===== src/rtl/pll_lock_monitor_if.sv =====
// Observation interface between the PLL core and its lock monitor.
// The PLL side drives the phase-detector bit, the DCO control word and the
// enable; the monitor side returns lock status and per-window statistics.
interface pll_lock_monitor_if;
  logic       enable;
  logic       lead_lag;
  logic [7:0] lambda;
  logic       lock_det;
  logic       win_done;
  logic [7:0] lambda_span;
  logic [7:0] toggle_cnt;
  logic [1:0] state;

  modport master (
    output enable, lead_lag, lambda,
    input  lock_det, win_done, lambda_span, toggle_cnt, state
  );

  modport slave (
    input  enable, lead_lag, lambda,
    output lock_det, win_done, lambda_span, toggle_cnt, state
  );
endinterface


===== src/rtl/pll_lock_monitor.sv =====
// PLL lock monitor: measures lambda span and lead_lag toggles over fixed
// windows of WIN samples and declares lock after LOCK_WINS consecutive good
// windows. A bad window while locked drops back to ACQUIRE.
module pll_lock_monitor #(
  parameter int WIN       = 64,
  parameter int TOL       = 4,
  parameter int MIN_TOG   = 8,
  parameter int LOCK_WINS = 4
) (
  input  logic             clk_ref,
  input  logic             rst,
  pll_lock_monitor_if.slave mon
);

  typedef enum logic [1:0] {
    IDLE    = 2'd0,
    ACQUIRE = 2'd1,
    LOCKED  = 2'd2
  } state_t;

  localparam logic [7:0] WIN_LAST = 8'(WIN - 1);
  localparam logic [8:0] TOL_L    = 9'(TOL);
  localparam logic [8:0] MIN_L    = 9'(MIN_TOG);
  localparam logic [3:0] LOCK_L   = 4'(LOCK_WINS);

  state_t     state_reg, state_next;
  logic [7:0] wcnt_reg, wcnt_next;
  logic [3:0] good_cnt_reg, good_cnt_next;
  logic [7:0] min_reg, min_next;
  logic [7:0] max_reg, max_next;
  // 9 bits: with WIN = 256 a window can hold 256 toggles
  logic [8:0] tog_reg, tog_next;
  logic       prev_ll_reg, prev_ll_next;
  // Set once the first sample after leaving IDLE has been seen, so that
  // sample never counts as a toggle against a stale prev_ll.
  logic       primed_reg, primed_next;
  logic       lock_det_reg, lock_det_next;
  logic       win_done_reg, win_done_next;
  logic [7:0] span_reg, span_next;
  logic [7:0] tog_out_reg, tog_out_next;

  logic       is_first;
  logic       is_last;
  logic       toggle_now;
  logic [7:0] cur_min, cur_max, win_span;
  logic [8:0] tog_total;
  logic       win_good;

  // Window statistics including the sample presented this cycle
  always_comb begin
    is_first   = (wcnt_reg == 8'd0);
    is_last    = (wcnt_reg == WIN_LAST);
    toggle_now = primed_reg && (mon.lead_lag != prev_ll_reg);
    cur_min    = (is_first || (mon.lambda < min_reg)) ? mon.lambda : min_reg;
    cur_max    = (is_first || (mon.lambda > max_reg)) ? mon.lambda : max_reg;
    win_span   = cur_max - cur_min;
    tog_total  = tog_reg + {8'd0, toggle_now};
    win_good   = ({1'b0, win_span} <= TOL_L) && (tog_total >= MIN_L);
  end

  // Next-state, sampling and window publication
  always_comb begin
    state_next    = state_reg;
    wcnt_next     = wcnt_reg;
    good_cnt_next = good_cnt_reg;
    min_next      = min_reg;
    max_next      = max_reg;
    tog_next      = tog_reg;
    prev_ll_next  = prev_ll_reg;
    primed_next   = primed_reg;
    win_done_next = 1'b0;
    span_next     = span_reg;
    tog_out_next  = tog_out_reg;

    case (state_reg)
      IDLE: begin
        if (mon.enable) begin
          state_next = ACQUIRE;
          wcnt_next  = 8'd0;
        end
      end
      ACQUIRE, LOCKED: begin
        if (!mon.enable) begin
          // Partial window is discarded; published results are kept
          state_next    = IDLE;
          wcnt_next     = 8'd0;
          good_cnt_next = 4'd0;
          min_next      = 8'd0;
          max_next      = 8'd0;
          tog_next      = 9'd0;
          prev_ll_next  = 1'b0;
          primed_next   = 1'b0;
        end else begin
          min_next     = cur_min;
          max_next     = cur_max;
          prev_ll_next = mon.lead_lag;
          primed_next  = 1'b1;
          if (is_last) begin
            wcnt_next     = 8'd0;
            tog_next      = 9'd0;
            win_done_next = 1'b1;
            span_next     = win_span;
            tog_out_next  = tog_total[8] ? 8'hFF : tog_total[7:0];
            if (win_good) begin
              if (state_reg == ACQUIRE) begin
                if (good_cnt_reg + 4'd1 >= LOCK_L) begin
                  good_cnt_next = LOCK_L;
                  state_next    = LOCKED;
                end else begin
                  good_cnt_next = good_cnt_reg + 4'd1;
                end
              end
            end else begin
              good_cnt_next = 4'd0;
              state_next    = ACQUIRE;
            end
          end else begin
            wcnt_next = wcnt_reg + 8'd1;
            tog_next  = tog_total;
          end
        end
      end
      default: begin
        state_next = IDLE;
      end
    endcase

    lock_det_next = (state_next == LOCKED);
  end

  // State and datapath registers with synchronous reset
  always_ff @(posedge clk_ref) begin
    if (rst) begin
      state_reg    <= IDLE;
      wcnt_reg     <= 8'd0;
      good_cnt_reg <= 4'd0;
      min_reg      <= 8'd0;
      max_reg      <= 8'd0;
      tog_reg      <= 9'd0;
      prev_ll_reg  <= 1'b0;
      primed_reg   <= 1'b0;
      lock_det_reg <= 1'b0;
      win_done_reg <= 1'b0;
      span_reg     <= 8'd0;
      tog_out_reg  <= 8'd0;
    end else begin
      state_reg    <= state_next;
      wcnt_reg     <= wcnt_next;
      good_cnt_reg <= good_cnt_next;
      min_reg      <= min_next;
      max_reg      <= max_next;
      tog_reg      <= tog_next;
      prev_ll_reg  <= prev_ll_next;
      primed_reg   <= primed_next;
      lock_det_reg <= lock_det_next;
      win_done_reg <= win_done_next;
      span_reg     <= span_next;
      tog_out_reg  <= tog_out_next;
    end
  end

  assign mon.state       = state_reg;
  assign mon.lock_det    = lock_det_reg;
  assign mon.win_done    = win_done_reg;
  assign mon.lambda_span = span_reg;
  assign mon.toggle_cnt  = tog_out_reg;

endmodule


===== src/flat_wrapper.sv =====
// flat-port wrapper written by rule: the top's interface ports become plain ports
module pll_lock_monitor_flat 
#(
  parameter int WIN       = 64,
  parameter int TOL       = 4,
  parameter int MIN_TOG   = 8,
  parameter int LOCK_WINS = 4
)
  (clk_ref, rst, mon_enable, mon_lead_lag, mon_lambda, mon_lock_det, mon_win_done, mon_lambda_span, mon_toggle_cnt, mon_state);
  pll_lock_monitor_if mon_i ();
  input  logic clk_ref;
  input  logic rst;
  input wire logic [$bits(mon_i.enable)-1:0] mon_enable;
  input wire logic [$bits(mon_i.lead_lag)-1:0] mon_lead_lag;
  input wire logic [$bits(mon_i.lambda)-1:0] mon_lambda;
  output wire logic [$bits(mon_i.lock_det)-1:0] mon_lock_det;
  output wire logic [$bits(mon_i.win_done)-1:0] mon_win_done;
  output wire logic [$bits(mon_i.lambda_span)-1:0] mon_lambda_span;
  output wire logic [$bits(mon_i.toggle_cnt)-1:0] mon_toggle_cnt;
  output wire logic [$bits(mon_i.state)-1:0] mon_state;
  assign mon_i.enable = mon_enable;
  assign mon_i.lead_lag = mon_lead_lag;
  assign mon_i.lambda = mon_lambda;
  assign mon_lock_det = mon_i.lock_det;
  assign mon_win_done = mon_i.win_done;
  assign mon_lambda_span = mon_i.lambda_span;
  assign mon_toggle_cnt = mon_i.toggle_cnt;
  assign mon_state = mon_i.state;
  pll_lock_monitor #(.WIN(WIN), .TOL(TOL), .MIN_TOG(MIN_TOG), .LOCK_WINS(LOCK_WINS)) u_core (.clk_ref(clk_ref), .rst(rst), .mon(mon_i));
endmodule

===== config.mk =====
export PLATFORM = asap7
export DESIGN_NAME = pll_lock_monitor_flat
export DESIGN_NICKNAME = d
export VERILOG_FILES = /design/src/rtl/pll_lock_monitor_if.sv /design/src/rtl/pll_lock_monitor.sv /design/src/flat_wrapper.sv
export SDC_FILE = /design/constraint.sdc
export NUM_CORES = 1
export LEC_CHECK = 0
export ABC_CLOCK_PERIOD_IN_PS = 1536
export BUFFER_PORTS_ARGS = -buffer_cell BUFx2_ASAP7_75t_R
export CAP_MARGIN = 20
export CORE_MARGIN = 1.2
export CORE_UTILIZATION = 30
export CORNER = TC
export DETAILED_ROUTE_END_ITERATION = 10
export PLACE_DENSITY = 0.52
export SYNTH_ARGS = -nofsm -noshare
export SYNTH_HDL_FRONTEND = slang
export SYNTH_SLANG_ARGS = --single-unit

===== constraint.sdc =====
# times in ps, capacitances in fF
create_clock -name clk_ref -period 1536 [get_ports clk_ref]
set_input_delay 153.6 -clock clk_ref [delete_from_list [all_inputs] [get_ports clk_ref]]
set_output_delay 153.6 -clock clk_ref [all_outputs]
set_load 2 [all_outputs]

==> results of run 1 <==
-- power by group --
part / internal (mW) / leakage [nW] / total (mW) / switching (mW)
sequential: 0.0448 / 12.5 / 0.0457 / 0.000943
clock: 0.0226 / 2.58 / 0.0400 / 0.0174
combinational: 0.00832 / 37.3 / 0.0182 / 0.00988
total: 0.0757 / 52.4 / 0.104 / 0.0282
-- cells by family after synthesis --
| group | synth area share (%) |
|---|---|
| xor gates and xnor gates | 8.50 |
| and+or+nand+nor | 17.6 |
| buffers and inverters | 8.15 |
| adders and majority gates | 2.72 |
| AOI/OAI and AO/OA | 32.1 |
| DFF | 31.0 |
-- through the flow --
step	hold WS (ps)	std cells	cell area (µm²)	setup WS, ps	power [mW]
5_1_grt	55.7	550	58.9	870	0.107
6_report	54.2	550	58.9	883	0.104
2_1_floorplan	51.4	428	53.7	863	0.0637
3_5_place_dp	52.8	534	57.0	817	0.0658
4_1_cts	53.7	550	58.9	887	0.105
3_3_place_gp	53.5	534	57.0	825	0.0658
-- path summary, 6_finish.rpt --
check | endpoint | slack, ps | startpoint
worst max-delay path | u_core.good_cnt_reg[1] | 883 | mon_lambda[7]
worst min-delay path | u_core.min_reg[3] | 54 | u_core.min_reg[3]
worst max register to register | u_core.good_cnt_reg[1] | 912 | u_core.wcnt_reg[0]
worst min register to register | u_core.min_reg[3] | 54 | u_core.min_reg[3]
-- worst reg2reg max path, delay by kind of cell, from the launching register on --
kind	cells	stage delay, ps
DFF	1	79
AOI/OAI and AO/OA	4	124
adders and majority gates	4	119
xor gates and xnor gates	1	25
buffers and inverters	1	21
and+or+nand+nor	7	246
-- area by class of cell --
cell class	instances	area, µm²	area share, %
well taps	96	2.80	4.75
clock inverters	2	0.175	0.297
repair buffers	31	2.26	3.83
inverters	59	2.58	4.38
clock buffers	14	1.81	3.07
multi-input cells	291	32.7	55.5
flip-flops and latches	57	16.6	28.2
-- Yosys cell counts (all sizes together) --
library cell	number	area [µm²]
XOR2	19	3.11
AND3	9	0.787
OA21	24	2.45
AND2	14	1.22
NOR2	8	0.700
INV	59	2.58
OR4	6	0.612
DFFHQN	57	16.6
XNOR2	9	1.46
OR2	12	1.08
AO22	6	0.787
AO221	8	1.17
AND5	2	0.408
NAND3	1	0.160
AO21	31	2.73
OA22	2	0.292
OR3	18	1.59
OA33	1	0.146
FA	2	0.408
OA211	27	3.15
AOI211	2	0.350
AO32	17	1.98
BUF	21	1.79
AOI21	12	1.40
AND4	10	1.04
OAI21	14	1.63
NAND2	21	1.84
OAI22	8	1.17
MAJ	8	1.05
-- layer usage --
layer / GRT usage, % / up-vias
M7: 0 / -
M6: 0 / 0
M5: 1.67 / 0
M4: 1.84 / 24
M3: 9.99 / 191
M2: 14.7 / 2191
M1: - / 1560
==> reports/qor.csv, run 1 <==
stage;metric;value;unit
yosys;Avg Cell Area, Syn;0.125;µm²
route;DRT M2 WL;528;µm
final_layout;fin nets;463;
clock_tree;clk sinks;57;
route;WL M4;92;µm
timing;final clock skew;3.54;ps
route;Vias/cell;7.21;
yosys;Syn. warnings;1;
clock_tree;worst-skew pair later-pin latency;62;ps
final_layout;max reg flops;9;
floorplan;# IOs;32;
critical_path;Reg2Reg Depth;17;
critical_path;CP startpoint kind;input pin;
clock_tree;postcts setup bufs;0;
clock_tree;Hold Buf Count CTS;0;
yosys;Yosys cell types;39;
final_layout;commonest non-fill, non-tap cell in the layout;INVx1;
yosys;mapped cell area;53.7;µm²
floorplan;Die H;15.8;µm
critical_path;Worst EP required;1586;ps
clock_tree;CTS tree;done;
placed_design;Final GP Congestion;0.536;
power_and_ir_drop;VDD IR-drop max;0.460;mV
global_route;number of global-route vias before repair;3509;
clock_tree;cts repair resizes;0;
timing;worst-margin pin slew;236;ps
yosys;Post-Synthesis Net Count;442;
clock_tree;clock buffer depth;2;
floorplan;Die Area;249;µm²
critical_path;arrival time worst endpoint;702;ps
power_and_ir_drop;Leakage Power;52.4;nW
clock_tree;register clock-pin slew on the reported worst setup and hold paths;20;ps
critical_path;critical-path maximum fanout;10;
clock_tree;root buf cell;BUFx4;
route;uppermost layer routed;M5;
final_layout;post-layout util;34.2;%
clock_tree;H-tree levels;3;
critical_path;Crit path buffers/inverters;2;
route;total number of vias;3966;
timing;relative slew slack;26.1;%
route;drt initial violations;77;
yosys;Synth Instances;428;
route;M3 WL;505;µm
critical_path;Slowest-stage cell, CP;AND4x2;
floorplan;core area;172;µm²
clock_tree;Num CTS Buffers;9;
final_layout;fillcell total;837;
final_layout;synth-to-layout area growth;9.77;%
hold_path;hold depth;1;
route;first-pass iteration count of the detailed router;4;
timing;Hold Fails Final Rpt;0;
placed_design;Port Buf Inserts;31;
floorplan;Die X;15.8;µm
route;post-route ant nets;0;
timing;unrepaired setup endpoints after global routing;no;
global_route;Total GRT Usage;5.74;%
timing;Final Max Tran Viols;0;
yosys;Yosys reg bits;57;
global_route;gr ovfl total;0;
route;DR WL/cell;2.10;µm
critical_path;CP max stage delay;47;ps
critical_path;Crit path max-delay family;compound AO/OA/AOI/OAI gates;
final_layout;share of cells above drive strength 1;35.7;%
placed_design;Post-DP HPWL;852;µm
critical_path;Crit path depth;18;
timing;minimum clock period;653;ps
route;Residual DRC;0;
power_and_ir_drop;PwrDens;1760;nW/µm²
timing;Fmax;1530;MHz
timing;endpoints failing setup;0;
floorplan;Initial Utilization;31.2;%
final_layout;diode count;0;
timing;Final period util;42.5;%
global_route;largest net degree at the start of global routing;36;
status;status;completed;
yosys;post-synthesis sequential area ratio;31.0;%
floorplan;num rows;48;
final_layout;most frequent cells in the layout;59 x INVx1, 57 x DFFHQNx1, 32 x BUFx2;
timing;Fin Setup TNS;0;ps
critical_path;Setup Crit Path Kind;input pin to flip-flop;
route;drt total wl;1.15;mm
global_route;first-pass GRT wire length;1.81;mm
critical_path;critical-path cell list;BUFx2 > OA211x2 > AO21x1 > OAI21x1 > OAI21x1 > AND2x2 > AO21x1 > AND2x2 > FAx1 > INVx1 > FAx1 > MAJx2 > MAJx2 > XNOR2x1 > AND3x1 > AND4x2 > OA211x2 > OA33x2;
job;Max Cap Viol;0;
hold_path;worst min-delay path class;flip-flop to flip-flop;
critical_path;Critical Path Sink Type;flip-flop;
Note: power is estimated with default switching activity, not from simulation.
==> inputs of run 2 (changes only) <==
- ABC_AREA: default -> 1
- ABC_CLOCK_PERIOD_IN_PS: 1536 -> 600
- PLACE_DENSITY: 0.52 -> 0.53
- clock period: 1536 -> 600 ps (I/O delays scaled with it)
==> reports/qor.csv, run 2 <==
stage;metric;value;unit
status;status;completed;
global_route;Total GRT Usage;5.61;%
placed_design;Port Buf Inserts;31;
final_layout;share of cells above drive strength 1;30.4;%
final_layout;max reg flops;9;
floorplan;Die Area;286;µm²
critical_path;arrival time worst endpoint;619;ps
final_layout;synth-to-layout area growth;10.1;%
yosys;post-synthesis sequential area ratio;26.3;%
power_and_ir_drop;VDD IR-drop max;1.67;mV
route;M3 WL;620;µm
global_route;first-pass GRT wire length;2.03;mm
final_layout;most frequent cells in the layout;85 x INVx1, 54 x DFFHQNx1, 52 x NAND2x1;
floorplan;Initial Utilization;30.6;%
power_and_ir_drop;Tot Pwr;0.303;mW
clock_tree;root buf cell;BUFx4;
critical_path;Worst EP required;651;ps
yosys;post-synth top area share;26.3;%
hold_path;hold depth;2;
yosys;Syn. warnings;1;
yosys;count leader, synth;INVx1;
route;DRT M2 WL;554;µm
route;WL M4;78;µm
floorplan;core area;206;µm²
timing;Fmax;1760;MHz
clock_tree;Hold Buf Count CTS;0;
yosys;mapped cell area;63.1;µm²
clock_tree;clk sinks;57;
clock_tree;H-tree levels;3;
floorplan;# IOs;32;
placed_design;placed cell count;655;
critical_path;critical-path maximum fanout;10;
floorplan;Die X;16.9;µm
hold_path;worst min-delay path class;input pin to flip-flop;
critical_path;Reg2Reg Depth;19;
yosys;Yosys cell types;33;
route;Vias/cell;6.36;
final_layout;post-route insts no fill;675;
timing;Final period util;94.7;%
final_layout;Sequential Area;16.7;µm²
clock_tree;CTS tree;done;
clock_tree;worst-skew pair later-pin latency;64;ps
critical_path;Crit path max-delay family;simple AND/OR/NAND/NOR gates;
timing;minimum clock period;568;ps
clock_tree;register clock-pin slew on the reported worst setup and hold paths;21;ps
timing;final clock skew;3.64;ps
timing;worst-margin pin slew;120;ps
power_and_ir_drop;PwrDens;4350;nW/µm²
yosys;Primary FF master, synth;DFFHQNx1;
power_and_ir_drop;Leakage Power;59.8;nW
global_route;number of global-route vias before repair;4149;
critical_path;Crit path depth;19;
route;drt initial violations;50;
timing;unrepaired setup endpoints after global routing;no;
yosys;area leader, netlist;DFFHQNx1;
yosys;list of most frequent post-synthesis cells;85 x INVx1, 57 x DFFHQNx1, 52 x NAND2x1;
yosys;Yosys reg bits;57;
route;post-route ant nets;0;
route;drt total wl;1.27;mm
final_layout;area of the multi-input gates;39.7;µm²
final_layout;diode count;0;
route;DR WL/cell;1.88;µm
critical_path;CP startpoint kind;flip-flop;
critical_path;Setup Crit Path Kind;flip-flop to flip-flop;
route;Residual DRC;0;
critical_path;Critical Path Sink Type;flip-flop;
yosys;top post-synthesis cells by area;DFFHQNx1 26%, OAI21x1 8.5%, NAND2x1 7.2%;
timing;Final Max Tran Viols;0;
yosys;Synth Instances;530;
clock_tree;clock buffer depth;2;
global_route;largest net degree at the start of global routing;36;
timing;endpoints failing setup;0;
critical_path;critical-path cell list;XOR2x2 > NAND3x1 > NOR3x1 > OAI21x1 > BUFx3 > NOR2x2 > NOR2x2 > FAx1 > INVx1 > FAx1 > OAI21x1 > NAND3x2 > NOR2x2 > NAND2x2 > NOR2x2 > NAND3x2 > OAI21x1 > AND2x4 > NOR2x2;
final_layout;commonest non-fill, non-tap cell in the layout;INVx1;
critical_path;CP max stage delay;77;ps
yosys;Post-Synthesis Net Count;544;
yosys;Post-synth ARST share;0;%
critical_path;Crit path buffers/inverters;2;
floorplan;Die H;16.9;µm
clock_tree;Num CTS Buffers;9;
yosys;Avg Cell Area, Syn;0.119;µm²
placed_design;Final GP Congestion;0.540;
route;total number of vias;4292;
final_layout;fillcell total;995;
timing;relative slew slack;62.6;%
global_route;gr ovfl total;0;
floorplan;num rows;53;
critical_path;Slowest-stage cell, CP;DFFHQNx2;
job;Max Cap Viol;0;
placed_design;Post-DP HPWL;994;µm
critical_path;most used cell, CP;NOR2x2;
route;first-pass iteration count of the detailed router;4;
final_layout;fin nets;578;
timing;Hold Fails Final Rpt;0;
-- run 2: cell count changes in the layout (fill, tap and decap cells not counted), sizes merged, moves of 8 or more --
cell and delta:
OAI21 +32, NAND3 +10, BUF +18, OA21 -10, NOR2 +53, AO221 -8, OR2 -12, AND2 +8
OR3 -9, NAND2 +40, OA211 -18, INV +34
-- run 2: cell families (layout without fill, tap and decap cells) --
family | count (synthesis) | in the layout | share of synthesized area, %
xor+xnor | 31 | 31 | 7.92
simple gates | 181 | 181 | 29.6
flops | 57 | 57 | 26.3
buf+inv | 119 | 158 | 10.8
compound gates | 139 | 139 | 24.5
fa+ha+maj | 3 | 3 | 0.854
-- run 2: area by class of cell --
type                       instances  share of cell area, %
multi-input combinational        354                   57.1
timing repair buffer              49                   5.51
clock buffer                      14                   2.68
clock inverter                     2                  0.252
sequential                        57                   24.0
inverter                          93                   6.04
tap                              106                   4.45
-- run 2: final timing paths --
kind / end / slack, ps / from
hold reg to reg: u_core.min_reg[2] / 66 / u_core.min_reg[2]
setup reg to reg: u_core.good_cnt_reg[1] / 32 / u_core.max_reg[3]
hold / removal: u_core.mon.state[0] / 22 / rst
setup / recovery: u_core.good_cnt_reg[1] / 32 / u_core.max_reg[3]
-- run 2: routing by layer --
layer | GRT usage (%) | vias up | share of wire [%]
M2 | 13.0 | 2347 | 44
M1 | - | 1770 | -
M5 | 0.857 | 0 | 1.1
M4 | 2.27 | 18 | 6.2
M7 | 0 | - | 0
M3 | 11.0 | 157 | 49
M6 | 0 | 0 | 0
-- run 2: repair_timing --
action                                  in CTS  in global routing
setup buffers                                0                  4
endpoints found under the setup margin       0                  3
resized for setup                            0                  3
-- run 2: metrics by stage --
| stage | setup TNS [ps] | util, % | hold slack, ps | setup WS, ps | cell area, µm² |
|---|---|---|---|---|---|
| 2_1_floorplan | 0 | - | 61.5 | 22.2 | 63.1 |
| 3_3_place_gp | -2.98 | 32.5 | 64.4 | -2.98 | 67.1 |
| 3_5_place_dp | -9.92 | 32.5 | 65.2 | -9.34 | 67.1 |
| 4_1_cts | 0 | 33.5 | 18.7 | 16.8 | 69.1 |
| 5_1_grt | 0 | 33.7 | 17.2 | 2.88 | 69.5 |
| 6_report | 0 | 33.7 | 21.7 | 31.6 | 69.5 |
-- run 2: power breakdown --
group	internal, mW	total (mW)	switching [mW]
combinational	0.0300	0.0794	0.0494
clock	0.0596	0.104	0.0447
sequential	0.116	0.119	0.00293
